<file path="src/rtl/accel_pkg.sv">
// Shared definitions for the accelerator bus: accel ids, keyboard event codes,
// event word layout and command bits.
package accel_pkg;

  localparam logic [2:0] ACCEL_ID_SWAP     = 3'd0;
  localparam logic [2:0] ACCEL_ID_LINE     = 3'd1;
  localparam logic [2:0] ACCEL_ID_FILL     = 3'd2;
  localparam logic [2:0] ACCEL_ID_SYMBOL   = 3'd3;
  localparam logic [2:0] ACCEL_ID_KEYBOARD = 3'd4;

  typedef enum logic [1:0] {
    KEY_EVT_SYMBOL    = 2'd0,
    KEY_EVT_LEFT      = 2'd1,
    KEY_EVT_RIGHT     = 2'd2,
    KEY_EVT_BACKSPACE = 2'd3
  } key_evt_e;

  localparam int ACCEL_WORD_W  = 16;
  localparam int EVT_TYPE_MSB  = 15;
  localparam int EVT_TYPE_LSB  = 14;
  localparam int EVT_OVF_BIT   = 13;
  localparam int EVT_PAYLOAD_W = 13;
  localparam int CMD_CLEAR_BIT = 0;

  function automatic logic [ACCEL_WORD_W-1:0] pack_event_word(
    input key_evt_e                 evt_type,
    input logic                     overflow,
    input logic [EVT_PAYLOAD_W-1:0] payload
  );
    return {evt_type, overflow, payload};
  endfunction

endpackage

</file>
<file path="src/rtl/sync_fifo.sv">
// Register-array FIFO with show-ahead read; clear dominates push/pop, and a push
// into a full FIFO is accepted when a pop happens in the same cycle.
module sync_fifo #(
  parameter int WIDTH = 8,
  parameter int DEPTH = 8
) (
  input  logic                     clk,
  input  logic                     rst,
  input  logic                     push,
  input  logic                     pop,
  input  logic                     clear,
  input  logic [WIDTH-1:0]         wr_data,
  output logic [WIDTH-1:0]         rd_data,
  output logic                     full,
  output logic                     empty,
  output logic [$clog2(DEPTH):0]   count
);

  localparam int AW = $clog2(DEPTH);
  localparam int CW = AW + 1;

  logic [WIDTH-1:0] mem_reg [DEPTH];
  logic [AW-1:0]    wr_ptr_reg, wr_ptr_next;
  logic [AW-1:0]    rd_ptr_reg, rd_ptr_next;
  logic [CW-1:0]    count_reg, count_next;
  logic             pop_ok;
  logic             push_ok;

  assign empty   = (count_reg == '0);
  assign full    = (count_reg == CW'(DEPTH));
  assign count   = count_reg;
  assign rd_data = mem_reg[rd_ptr_reg];

  assign pop_ok  = pop && !empty && !clear;
  assign push_ok = push && !clear && (!full || pop_ok);

  always_comb begin
    wr_ptr_next = wr_ptr_reg;
    rd_ptr_next = rd_ptr_reg;
    count_next  = count_reg;
    if (clear) begin
      wr_ptr_next = '0;
      rd_ptr_next = '0;
      count_next  = '0;
    end else begin
      // Pointer widths equal log2(DEPTH), so natural overflow is the wrap.
      if (push_ok) wr_ptr_next = wr_ptr_reg + AW'(1);
      if (pop_ok)  rd_ptr_next = rd_ptr_reg + AW'(1);
      count_next = count_reg + CW'(push_ok) - CW'(pop_ok);
    end
  end

  always_ff @(posedge clk) begin
    if (rst) begin
      wr_ptr_reg <= '0;
      rd_ptr_reg <= '0;
      count_reg  <= '0;
    end else begin
      wr_ptr_reg <= wr_ptr_next;
      rd_ptr_reg <= rd_ptr_next;
      count_reg  <= count_next;
    end
  end

  always_ff @(posedge clk) begin
    if (!rst && push_ok) mem_reg[wr_ptr_reg] <= wr_data;
  end

endmodule

</file>
<file path="src/rtl/keyboard_accel_adapter.sv">
// Keyboard responder on the accelerator bus: prioritises key strobes into one
// event per cycle, queues them, and serves them to the CPU with a sticky overflow flag.
module keyboard_accel_adapter
  import accel_pkg::*;
#(
  parameter int SYMBOL_WIDTH = 7,
  parameter int FIFO_DEPTH   = 8
) (
  input  logic                    clk,
  input  logic                    rst,
  input  logic                    keyboard_left,
  input  logic                    keyboard_right,
  input  logic                    keyboard_backspace,
  input  logic [SYMBOL_WIDTH-1:0] keyboard_symbol,
  output logic                    accel_can_read,
  output logic                    accel_can_write,
  input  logic                    accel_read_enable,
  input  logic                    accel_write_enable,
  output logic [15:0]             accel_read_data,
  input  logic [15:0]             accel_write_data
);

  localparam int STORE_W = 2 + SYMBOL_WIDTH;
  localparam int CW      = $clog2(FIFO_DEPTH) + 1;

  key_evt_e                evt_type;
  logic [SYMBOL_WIDTH-1:0] evt_sym;
  logic                    evt_valid;
  logic                    clear_cmd;

  logic [STORE_W-1:0]      head_word;
  key_evt_e                head_type;
  logic [SYMBOL_WIDTH-1:0] head_sym;
  logic                    fifo_full;
  logic                    fifo_empty;
  logic [CW-1:0]           fifo_count;

  logic                    overflow_reg, overflow_next;
  logic                    can_write_reg;

  always_comb begin
    evt_valid = 1'b1;
    evt_type  = KEY_EVT_SYMBOL;
    evt_sym   = '0;
    if (keyboard_backspace) begin
      evt_type = KEY_EVT_BACKSPACE;
    end else if (keyboard_left) begin
      evt_type = KEY_EVT_LEFT;
    end else if (keyboard_right) begin
      evt_type = KEY_EVT_RIGHT;
    end else if (keyboard_symbol != '0) begin
      evt_sym = keyboard_symbol;
    end else begin
      evt_valid = 1'b0;
    end
  end

  assign clear_cmd = accel_write_enable && accel_write_data[CMD_CLEAR_BIT];

  sync_fifo #(
    .WIDTH (STORE_W),
    .DEPTH (FIFO_DEPTH)
  ) u_event_fifo (
    .clk     (clk),
    .rst     (rst),
    .push    (evt_valid),
    .pop     (accel_read_enable),
    .clear   (clear_cmd),
    .wr_data ({evt_type, evt_sym}),
    .rd_data (head_word),
    .full    (fifo_full),
    .empty   (fifo_empty),
    .count   (fifo_count)
  );

  // A full FIFO is never empty, so a read request here is always a real pop.
  always_comb begin
    overflow_next = overflow_reg;
    if (clear_cmd) begin
      overflow_next = 1'b0;
    end else if (evt_valid && fifo_full && !accel_read_enable) begin
      overflow_next = 1'b1;
    end
  end

  always_ff @(posedge clk) begin
    if (rst) begin
      overflow_reg  <= 1'b0;
      can_write_reg <= 1'b0;
    end else begin
      overflow_reg  <= overflow_next;
      can_write_reg <= 1'b1;
    end
  end

  assign head_type = key_evt_e'(head_word[STORE_W-1 -: 2]);
  assign head_sym  = head_word[SYMBOL_WIDTH-1:0];

  // Overflow is merged at read time so every queued entry shows the live flag.
  assign accel_read_data = fifo_empty ? '0
                         : pack_event_word(head_type, overflow_reg,
                                           EVT_PAYLOAD_W'(head_sym));
  assign accel_can_read  = !fifo_empty;
  assign accel_can_write = can_write_reg;

  logic unused_inputs;
  assign unused_inputs = ^{accel_write_data[15:1], fifo_count};

endmodule

</file>
<file path="config.mk">
export PLATFORM = ihp-sg13g2
export DESIGN_NAME = keyboard_accel_adapter
export DESIGN_NICKNAME = d
export VERILOG_FILES = /design/src/rtl/accel_pkg.sv /design/src/rtl/sync_fifo.sv /design/src/rtl/keyboard_accel_adapter.sv
export SDC_FILE = /design/constraint.sdc
export NUM_CORES = 1
export LEC_CHECK = 0
export BUFFER_PORTS_ARGS = -buffer_cell sg13g2_buf_1
export CELL_PAD_IN_SITES_DETAIL_PLACEMENT = 0
export CELL_PAD_IN_SITES_GLOBAL_PLACEMENT = 1
export CORE_UTILIZATION = 45
export CTS_BUF_LIST = sg13g2_buf_8 sg13g2_buf_16
export DETAILED_ROUTE_END_ITERATION = 8
export GPL_TIMING_DRIVEN = 0
export HOLD_SLACK_MARGIN = 0.03
export PLACE_DENSITY_LB_ADDON = 0.1
export SLEW_MARGIN = 25
export SYNTH_ARGS = -nofsm -noshare
export SYNTH_HDL_FRONTEND = slang
export SYNTH_SLANG_ARGS = --single-unit
</file>
<file path="constraint.sdc">
create_clock -name clk -period 1.3 [get_ports clk]
set_clock_uncertainty 0.15 [all_clocks]
set_input_delay 0.13 -clock clk [delete_from_list [all_inputs] [get_ports clk]]
set_output_delay 0.13 -clock clk [all_outputs]
set_load 0.01 [all_outputs]
</file>
==> results by group, run 1 <==
Run status
  – Status: complete, but fails checks
  – Failing checks: fanout limit, setup timing

Timing
  – Period utilization: 116.2%
  – Setup TNS: -2.037 ns
  – Clock period minus worst slack: 1.511 ns
  – RSZ-0062 raised after global routing: yes
  – Final Setup Violations: 35
  – Slew headroom: 91.37%
  – Final slew viol count: 0
  – Fmax: 661.9 MHz
  – Actual slew at the worst max-slew pin: 0.2163 ns
  – Setup WS post-layout: -0.2107 ns
  – Pins over their fanout limit: 1
  – Final Hold Viols: 0

Routing
  – Post-Route WL: 15,710 um
  – Vias per Instance: 5.644
  – Initial DRC count: about 140
  – DR WL Metal3: 7092 um
  – Pre-antenna DRT Iters: 4
  – Metal4 WL: 180 um
  – DRT antenna net count: 0
  – Via count: 3,042
  – Metal2 WL: 8431 um
  – DR WL/cell: 29.15 um
  – DRC Markers: 0

Finish
  – Final #Nets: 562
  – Area Growth Syn to Fin: 34.28%
  – Max FFs per register: 72
  – Layout cell share with drive strength beyond 1: roughly a fifth
  – Non-Filler Cell Area, Final: 0.01070 mm^2
  – Fillers: 827
  – ANT cells: 0
  – Final non-filler cell total: ~540
  – Final core utilization: a little over three fifths

Logic synthesis
  – Syn_area_per_cell: 23.15 um^2
  – Ys Warns: 1
  – Sequential area share after synthesis: 53.51%
  – Ranking of synthesized cells by area: dfrbpq_1 (54%), mux2_1 (17%), mux4_1 (8.6%)
  – Compound-cell area share of the yosys netlist: approximately 2.7%
  – Post-synth top area share: 53.51%
  – Synth area leader: dfrbpq_1
  – Post-synthesis mux area share: about a quarter
  – Yosys reg bits: 87
  – Post-synthesis simple-gate area fraction: 11.18%
  – XOR/XNOR share of the synthesized area: less than 1%
  – Post-Syn Area: 0.007965 mm^2
  – Mapped Cells: 344
  – Ys flop type: dfrbpq_1
  – Largest family of logic cells by synthesized area: multiplexers
  – Cell variety after synth: 32

Floorplan
  – TAP cells: 0
  – Core area: 0.01703 mm^2
  – Die footprint: 0.02824 mm^2
  – Die Span X: 168.0 um
  – DIE HEIGHT: 168.0 um
  – Initial core utilization: 46.78%
  – Top-level port count: 48
  – Std cell rows: 34

Setup path
  – Critical Path Most Common Cell: buf_16
  – Worst path slowest cell: mux4_1
  – Buf/Inv on CP: 4
  – Crit path required time: 1.02 ns
  – CP Max Fanout: 8
  – Worst setup EP type: output pin
  – Largest stage delay, worst path: 0.23 ns
  – Critical path launch point type: register
  – R2R Path Start: u_event_fifo.count[3]
  – Top cell family by delay on the critical path: buffers and inverters
  – Worst EP arrival: 1.23 ns
  – Worst setup path category: reg -> out
  – CP Cell Sequence: buf_16, buf_16, buf_16, mux4_1, nand2_2, a21oi_2, buf_2

Placed design
  – DP HPWL: 10,910 um
  – Global placer's final weighted congestion: approximately 0.49
  – DP Worst Slack: -0.8937 ns
  – Placement Cell Area: between 0.008 and 0.009 mm^2
  – Inst Count DP: roughly 480
  – I/O Buffers: 26

Clock tree
  – Worst skew pair latency: around 0.3 ns
  – TritonCTS clock tree: built
  – Clock Root Buffer: buf_8
  – # H-tree levels: 4
  – Clk buf depth: 2
  – Clock slew at reported path FFs: 0.03 ns
  – CTS Buf Count: 17
  – CTS sink cnt: 87

Worst hold path
  – Worst hold start: keyboard_symbol[5]
  – Hold Crit Class: in -> reg

GRT
  – Largest net degree at the start of global routing: 17
  – Antenna violations before repair: 0
  – Vias in the first global route: 3,262
  – Global Route Usage Sum: 7.786%
  – First-pass GRT wire length: 23,630 um
  – GRT overflow: 0

Run
  – Max cap viols: 0

Power and ir drop
  – PwrDens: 678.9 mW/mm^2
  – Leak: ~0.48 uW
  – Peak VDD IR: 0.005161 V
[cell usage in the layout, fill, tap and decap left out, types with 13 or more instances in the layout]
cell	n
nand4_1	15
mux2_1	75
buf_2	21
buf_8	18
buf_4	16
dfrbpq_1	80
tiehi	87
nor2_1	13
inv_1	16
buf_16	25
buf_1	50
mux4_1	18
[timing repair]
item                                    4_1_cts  5_1_grt
gates cloned                                  0        0
hold buffers                                  3        1
endpoints found under the setup margin       79       74
endpoints found under the hold margin         2        1
pin swaps                                    11       14
resized for setup                            84       28
setup buffers                                16       18
[through the flow]
| stage | hold slack (ns) | total power [uW] |
|---|---|---|
| 2_1_floorplan | 0.03793 | 4312 |
| 3_3_place_gp | 0.1314 | 4423 |
| 3_5_place_dp | 0.1317 | 4449 |
| 4_1_cts | 0.04151 | 7256 |
| 5_1_grt | 0.03420 | 7487 |
| 6_report | 0.05029 | 7261 |
[layout make-up]
type / count / area, um^2 / area share [%]
Tie cell: 93 / 675.0 / 6.310
Clock buffer: 17 / 749.3 / 7.006
Clock inverter: 9 / 48.99 / 0.4580
Timing Repair Buffer: 83 / 1150 / 10.75
Multi-Input combinational cell: 208 / 3248 / 30.36
Inverter: 9 / 56.25 / 0.5259
Buffer: 33 / 493.5 / 4.614
Sequential cell: 87 / 4275 / 39.97
[synth_stat cells (3+ instances only)]
| cell | count |
|---|---|
| or4_1 | 4 |
| mux4_1 | 18 |
| a21oi_1 | 12 |
| a21o_1 | 3 |
| buf_8 | 4 |
| nor2_1 | 13 |
| nand4_1 | 15 |
| and4_1 | 3 |
| dfrbpq_1 | 87 |
| o21ai_1 | 4 |
| buf_1 | 13 |
| buf_4 | 15 |
| nor3_1 | 6 |
| nand2_1 | 13 |
| mux2_1 | 75 |
| nand2b_1 | 9 |
| nor4_1 | 4 |
| inv_1 | 9 |
| and2_1 | 10 |
| buf_2 | 6 |
| nand3_1 | 5 |
[final timing paths]
check,to,slack (ns),cells after the start
worst max-delay path,accel_read_data[4],-0.21,7
worst min register to register,overflow_reg,0.14,2
worst max register to register,u_event_fifo.mem_reg[7][0],-0.05,8
worst min-delay path,u_event_fifo.mem_reg[7][5],0.05,4
[where the power goes]
part           internal [uW]  total [uW]  switching, uW
Clock                   1860        2740            879
Combinational            318         561            243
Sequential              3890        3960           70.5
Total                   6070        7260           1190
[per-layer routing]
metal   global-route usage (%)  vias to the layer above  part of all wire (%)
Metal1                       -                     1620                     -
Metal2                   19.08                     1391                    54
Metal3                   12.54                       29                    45
Metal4                  0.2746                        2                   1.1
Metal5                       0                        -                 0.045
[worst reg2reg max path, stage delays in order (launching register included)]
cell and delay (ns):
dfrbpq_2 0.19, buf_1 0.07, nor2b_2 0.09, a21oi_2 0.12, buf_1 0.10, nand4_1 0.15
buf_8 0.13, buf_16 0.09, mux2_1 0.13
[logic make-up after synthesis]
logic type,Yosys count
flip-flops,87
other,2
buffers and inverters,47
multiplexers,93
AO/OA/AOI/OAI,21
AND/OR/NAND/NOR,92
XOR/XNOR,2
No activity file was read; power rests on OpenSTA's default activity.
==> run 2, diff against run 1 <==
SYNTH_HIERARCHICAL = 1   (was default)
==> run 2 against run 1 <==
  * The run still ends with fanout limit, setup timing unresolved
  * Sequential power barely moved
  * Sequential share of layout area down 0.62 points
  * Final cell count fell by 1.1%
  * Utilization rose by 1.9 points
  * Combinational power rose by 16%
  * Count of clock-buffer cells in the layout is the same
  * Clock power hardly changed
  * Worst setup slack got worse by 0.055 ns
  * Wire length shrank 3.7%
  * Non-clock buffer count grew 7
  * Area after synthesis down 2.8%
  * Global-route usage is 0.25 points lower
  * Critical path type unchanged
  * Largest cell class unchanged
  * Highest routed layer is now Metal4
==> results by group, run 2 <==
Run status
  – Status: complete, but fails checks
  – Failing checks: fanout limit, setup timing

GRT
  – Largest net degree at the start of global routing: 17 (unchanged)
  – Vias in the first global route: 3,090 (-5.3%)
  – First-pass GRT wire length: 22,520 um (-4.7%)
  – Global Route Usage Sum: 7.535% (-0.25 points)
  – GRT overflow: 0 (unchanged)
  – Antenna violations before repair: 0 (unchanged)

Logic synthesis
  – Commonest cells post-synth: dfrbpq_1 (87), mux2_1 (82), mux4_1 (18)
  – Yosys reg bits: 87 (unchanged)
  – Post-Syn Area: 0.007740 mm^2 (-2.8%)
  – Ys flop type: dfrbpq_1
  – Syn_area_per_cell: 24.49 um^2 (+5.8%)
  – Ranking of synthesized cells by area: dfrbpq_1 (55%), mux2_1 (19%), mux4_1 (8.9%)
  – Synth area leader: dfrbpq_1
  – Sequential area share after synthesis: 55.06% (+1.6 points)
  – Ys Warns: 4 (+3)
  – Cell variety after synth: 37 (+16%)
  – Most numerous cell in the Yosys netlist: dfrbpq_1
  – Mapped Cells: 316 (-8.1%)
  – Post-synth top area share: 55.06% (+1.6 points)

Power and ir drop
  – Peak VDD IR: 0.007578 V (+47%)
  – Comb power frac: 8.9% (+1.2 points)
  – Sw power: 1178 uW (-1.3%)
  – PwrDens: 672.4 mW/mm^2 (-0.96%)
  – Sequential share of power: 53.9% (-0.6 points)
  – Clock power frac: 37.2% (-0.6 points)
  – Leak: 0.4703 uW (-2.1%)
  – Internal power: 6121 uW (+0.86%)
  – Switching Share: 16.14% (-0.29 points)

Timing
  – Clock period minus worst slack: 1.565 ns (+0.05473 ns)
  – Setup WS post-layout: -0.2655 ns (-0.05473 ns)
  – Final slew viol count: 0 (unchanged)
  – Actual slew at the worst max-slew pin: 0.2092 ns (-0.007059 ns)
  – RSZ-0062 raised after global routing: yes
  – Pins over their fanout limit: 1 (unchanged)
  – Final Setup Violations: 23 (-34%)
  – Fmax: 638.8 MHz (-3.5%)
  – Slew headroom: 91.66% (+0.28 points)
  – Final Hold Viols: 0 (unchanged)
  – Period utilization: 120.4% (+4.2 points)

Finish
  – Fillers: 753 (-8.9%)
  – Most common cell after layout, fill and taps aside: tiehi
  – ANT cells: 0 (unchanged)
  – Final non-filler cell total: 533 (-1.1%)
  – Most frequent cells in the layout: tiehi (87), dfrbpq_1 (82), mux2_1 (82)
  – Final #Nets: 556 (-1.1%)
  – Layout cell share with drive strength beyond 1: 20.64% (+0.79 points)
  – Max FFs per register: 72 (unchanged)
  – Area Growth Syn to Fin: 40.25%

Setup path
  – Crit path required time: 1.02 ns (about the same)
  – Worst path slowest cell: mux4_1
  – Worst setup path category: reg -> out
  – Terminus of the critical flop-to-flop path: u_event_fifo/mem_reg[6][3]
  – Critical path launch point type: register
  – Largest stage delay, worst path: 0.23 ns (about the same)
  – R2R Path Start: u_event_fifo/count[2]
  – Worst EP arrival: 1.29 ns (+0.06 ns)
  – Critical Path Most Common Cell: buf_16
  – CP Cell Sequence: buf_8, buf_16, buf_16, buf_16, mux4_1, mux2_1, nor2b_2, buf_2
  – Worst setup EP type: output pin
  – Reg2Reg Depth: 8 (unchanged)
  – Top cell family by delay on the critical path: buffers and inverters
  – R2R setup slack: -0.02 ns (+0.03 ns)
  – Buf/Inv on CP: 5 (+1)
  – CP Max Fanout: 8 (unchanged)

Floorplan
  – Die Span X: 166.2 um (-1.1%)
  – Initial core utilization: 46.13% (-0.65 points)
  – Std cell rows: 34 (unchanged)
  – Core area: 0.01678 mm^2 (-1.4%)
  – Top-level port count: 48 (unchanged)
  – DIE HEIGHT: 166.2 um (-1.1%)
  – TAP cells: 0 (unchanged)
  – Die footprint: 0.02761 mm^2 (-2.2%)

Routing
  – DRT antenna net count: 0 (unchanged)
  – Metal4 WL: 361 um (+100%)
  – Post-Route WL: 15,130 um (-3.7%)
  – Initial DRC count: 89 (-38%)
  – DR WL Metal3: 6666 um (-6.0%)
  – Pre-antenna DRT Iters: 4 (unchanged)
  – Metal2 WL: 8100 um (-3.9%)
  – DR WL/cell: 28.38 um (-2.6%)
  – DRC Markers: 0 (unchanged)
  – Via count: 2,942 (-3.3%)
  – Vias per Instance: 5.520 (-2.2%)

Worst hold path
  – Hold endpoint: u_event_fifo/mem_reg[4][5]
  – Worst Hold Depth: 3 (-1)
  – Worst hold start: keyboard_symbol[5]
  – Hold Crit Class: in -> reg

Clock tree
  – CTS sink cnt: 87 (unchanged)
  – CTS Buf Count: 17 (unchanged)
  – # H-tree levels: 4 (unchanged)
  – TritonCTS clock tree: built
  – Worst skew pair latency: 0.29 ns (about the same)
  – Clock Root Buffer: buf_8
  – Clk buf depth: 2 (unchanged)
  – Clock slew at reported path FFs: 0.03 ns (about the same)

Placed design
  – I/O Buffers: 26 (unchanged)
  – DP Worst Slack: -0.9107 ns (-0.01702 ns)
  – Inst Count DP: 449 (-6.7%)
  – DP HPWL: 10,290 um (-5.7%)
  – Global placer's final weighted congestion: 0.5188 (+5.2%)

Run
  – Max cap viols: 0 (unchanged)
## run 2: repair_timing
item	CTS	global route
endpoints found under the hold margin	2	0
hold buffers	6	0
pin swaps	7	10
setup buffers	33	24
gates resized for setup	86	26
endpoints found under the setup margin	88	80
## run 2: cell type report
class                      instances  area (um^2)  share of cell area (%)
sequential                        87         4271                   39.34
buffer                            21        370.1                   3.410
multi-input combinational        197         3251                   29.95
tie                               93        675.0                   6.218
inverter                           7        56.25                  0.5181
timing repair buffer             102         1433                   13.20
clock inverter                     9        48.99                  0.4513
clock buffer                      17        749.3                   6.903
## run 2: metrics by stage
step / power [uW] / setup TNS (ns) / area (um^2) / hold slack, ns / utilization (%)
global route: 7509 / -4.507 / 10860 / 0.07368 / 64.70
detailed placement: 4435 / -62.28 / 8753 / 0.1600 / 52.16
finish: 7299 / -2.484 / 10860 / 0.07863 / 64.70
global placement: 4411 / -41.62 / 8629 / 0.1584 / 51.43
CTS: 7296 / -2.620 / 10500 / 0.06572 / 62.60
floorplan: 4303 / -0.5751 / 8441 / 0.03084 / -
## run 2: cells by family after synthesis
| kind of cell | after synthesis | share of synthesized area [%] |
|---|---|---|
| DFF | 87 | 55.06 |
| muxes | 100 | 28.08 |
| AOI/OAI and AO/OA | 12 | 1.664 |
| xor gates and xnor gates | 6 | 1.125 |
| other | 3 | 0.2813 |
| and+or+nand+nor | 79 | 9.892 |
| buffers and inverters | 29 | 3.891 |
## run 2: routing by layer
layer	up-vias	GRT usage [%]	share of wire, %
Metal4	0	0	2.4
Metal3	49	12.18	44
Metal5	-	0	0
Metal2	1329	18.70	54
Metal1	1564	-	-
## run 2: how the worst max path moves through the flow
stage	start	to	slack [ns]	cells after the start
3_5_place_dp	register	accel_read_data[2]	-0.91	8
4_1_cts	register	accel_read_data[2]	-0.30	8
2_1_floorplan	keyboard_right	u_event_fifo/mem_reg[5][8]	-0.03	7
5_1_grt	register	accel_read_data[6]	-0.35	8
6_report	register	accel_read_data[6]	-0.27	8
3_3_place_gp	keyboard_left	u_event_fifo/mem_reg[5][4]	-0.57	8
## run 2: worst min-delay path: stages
cell and delay (ns):
buf_1 0.07, and2_1 0.15, mux2_1 0.14
## run 2: power by group through the flow
stage,clock [uW],sequential (uW),combinational [uW]
final,2720,3930,648
after global routing,2860,3950,700
after CTS,2750,3930,607
after detailed placement,0,3970,466
after global placement,0,3960,447
after floorplan,0,3940,360
==> run 3, diff against run 2 <==
RECOVER_POWER = 50   (was default)
==> run 3 against run 2 <==
  * The run still ends with fanout limit, setup timing unresolved
  * Register-to-register slack is essentially flat
  * Final cell count unchanged
  * Fmax barely moved
  * Sequential power barely moved
  * Count of clock-buffer cells in the layout unchanged
  * Sequential cell count stayed put
  * Critical endpoint is now accel_read_data[2]
  * Largest power group unchanged
==> results by group, run 3 (synthesis gave the netlist of run 2 again) <==
Clock tree
  – Clock Root Buffer: buf_8
  – # H-tree levels: 4 (unchanged)
  – CTS Buf Count: 17 (unchanged)
  – TritonCTS clock tree: built
  – Clock slew at reported path FFs: 0.03 ns (about the same)
  – CTS sink cnt: 87 (unchanged)
  – Clk buf depth: 2 (unchanged)
  – Worst skew pair latency: 0.29 ns (about the same)

Routing
  – DR WL Metal3: 6653 um (-0.20%)
  – Initial DRC count: 110 (+24%)
  – DRT antenna net count: 0 (unchanged)
  – Post-Route WL: 15,100 um (-0.19%)
  – Metal2 WL: 8049 um (-0.63%)
  – DRC Markers: 0 (unchanged)
  – Pre-antenna DRT Iters: 4 (unchanged)
  – Via count: 2,931 (-0.37%)
  – DR WL/cell: 28.33 um (-0.19%)
  – Metal4 WL: 394 um (+9.1%)
  – Vias per Instance: 5.499 (-0.37%)

Timing
  – Actual slew at the worst max-slew pin: 0.3283 ns (+0.1191 ns)
  – Setup WS post-layout: -0.2645 ns (+0.0009750 ns)
  – Clock period minus worst slack: 1.564 ns (-0.0009750 ns)
  – Pins over their fanout limit: 1 (unchanged)
  – Final slew viol count: 0 (unchanged)
  – Final Setup Violations: 54 (+130%)
  – Final Hold Viols: 0 (unchanged)
  – RSZ-0062 raised after global routing: yes
  – Worst hold margin: 0.06881 ns (-0.009815 ns)
  – Fmax: 639.2 MHz (about the same)
  – Slew headroom: 86.91% (-4.7 points)
  – Period utilization: 120.3% (about the same)

GRT
  – Largest net degree at the start of global routing: 17 (unchanged)
  – Global Route Usage Sum: 7.535% (unchanged)
  – Vias in the first global route: 3,090 (unchanged)
  – First-pass GRT wire length: 22,520 um (unchanged)
  – GRT overflow: 0 (unchanged)
  – Antenna violations before repair: 0 (unchanged)

Finish
  – Final core utilization: 64.60% (-0.097 points)
  – Area Growth Syn to Fin: 40.04%
  – ANT cells: 0 (unchanged)
  – Max FFs per register: 72 (unchanged)
  – Layout cell share with drive strength beyond 1: 20.08% (-0.56 points)
  – Fillers: 756 (+0.40%)
  – Most common cell after layout, fill and taps aside: tiehi
  – Most frequent cells in the layout: tiehi (87), dfrbpq_1 (83), mux2_1 (82)
  – Final non-filler cell total: 533 (unchanged)
  – Final #Nets: 556 (unchanged)

Floorplan
  – TAP cells: 0 (unchanged)
  – Top-level port count: 48 (unchanged)
  – Die footprint: 0.02761 mm^2 (unchanged)
  – Std cell rows: 34 (unchanged)
  – DIE HEIGHT: 166.2 um (unchanged)
  – Die Span X: 166.2 um (unchanged)
  – Core area: 0.01678 mm^2 (unchanged)
  – Initial core utilization: 46.13% (unchanged)

Setup path
  – Reg2Reg Depth: 8 (unchanged)
  – Worst setup EP type: output pin
  – Worst EP arrival: 1.28 ns (about the same)
  – CP Max Fanout: 8 (unchanged)
  – Worst setup path category: reg -> out
  – Critical path launch point type: register
  – Crit path required time: 1.02 ns (about the same)

Placed design
  – Inst Count DP: 449 (unchanged)
  – DP HPWL: 10,290 um (unchanged)
  – Global placer's final weighted congestion: 0.5188 (unchanged)
  – I/O Buffers: 26 (unchanged)
  – DP Worst Slack: -0.9107 ns (unchanged)

Power and ir drop
  – Sequential share of power: 53.9% (about the same)
  – Leak: 0.4708 uW (+0.12%)
  – Internal power: 6120 uW (about the same)
  – PwrDens: 672.8 mW/mm^2 (about the same)
  – Comb power frac: 8.9% (about the same)
  – Switching Share: 16.07% (-0.062 points)
  – Clock power frac: 37.2% (about the same)
  – Sw power: 1172 uW (-0.47%)
  – Peak VDD IR: 0.007564 V (-0.18%)

Worst hold path
  – Hold Crit Class: in -> reg
  – Worst Hold Depth: 3 (unchanged)

Run status
  – Status: complete, but fails checks
  – Failing checks: fanout limit, setup timing

Run
  – Max cap viols: 0 (unchanged)
run 3: power groups by stage:
| stage | clock network, uW | logic (uW) | registers (uW) |
|---|---|---|---|
| finish | 2710 | 645 | 3930 |
| floorplan | 0 | 360 | 3940 |
| global placement | 0 | 447 | 3960 |
| detailed placement | 0 | 466 | 3970 |
| global route | 2860 | 698 | 3950 |
| CTS | 2750 | 607 | 3930 |
run 3: critical path: stages (launching register included):
cell and delay, ns:
dfrbpq_1 0.19, buf_8 0.08, buf_16 0.07, buf_16 0.07
buf_16 0.08, mux4_1 0.22, mux2_1 0.13, nor2b_1 0.08
buf_2 0.08
run 3: path summary, 6_finish.rpt:
kind / from / endpoint / slack (ns)
setup / recovery: register / accel_read_data[2] / -0.26
hold / removal: keyboard_symbol[5] / u_event_fifo/mem_reg[4][5] / 0.07
setup reg to reg: u_event_fifo/count[2] / u_event_fifo/mem_reg[6][1] / -0.01
hold reg to reg: u_event_fifo/mem_reg[4][0] / u_event_fifo/mem_reg[4][0] / 0.17
run 3: per-layer routing:
layer / part of all wire (%) / vias up / track usage, %
Metal2: 53 / 1318 / 18.70
Metal1: - / 1560 / -
Metal5: 0.013 / - / 0
Metal3: 44 / 51 / 12.18
Metal4: 2.6 / 2 / 0
run 3: per-stage QoR:
stage	TNS (ns)	area, um^2	total power (uW)
floorplan	-0.5751	8441	4303
global placement	-41.62	8629	4411
detailed placement	-62.28	8753	4435
CTS	-2.620	10500	7296
global route	-12.07	10840	7507
finish	-3.238	10840	7293
run 3: cell type report:
class	count	area (um^2)	area share (%)
clock inverters	9	48.99	0.4520
plain buffers	21	370.1	3.415
flip-flops and latches	87	4269	39.39
repair buffers	102	1433	13.22
inverters	7	56.25	0.5189
multi-input cells	197	3237	29.86
clock buffers	17	749.3	6.913
tie cells	93	675.0	6.227
run 3: timing repair:
action	CTS	global route
pin swaps	7	10
cloned	0	0
endpoints found under the setup margin	88	80
hold endpoints to repair	2	0
hold buffers	6	0
setup buffers	33	24
gates resized for setup	86	26
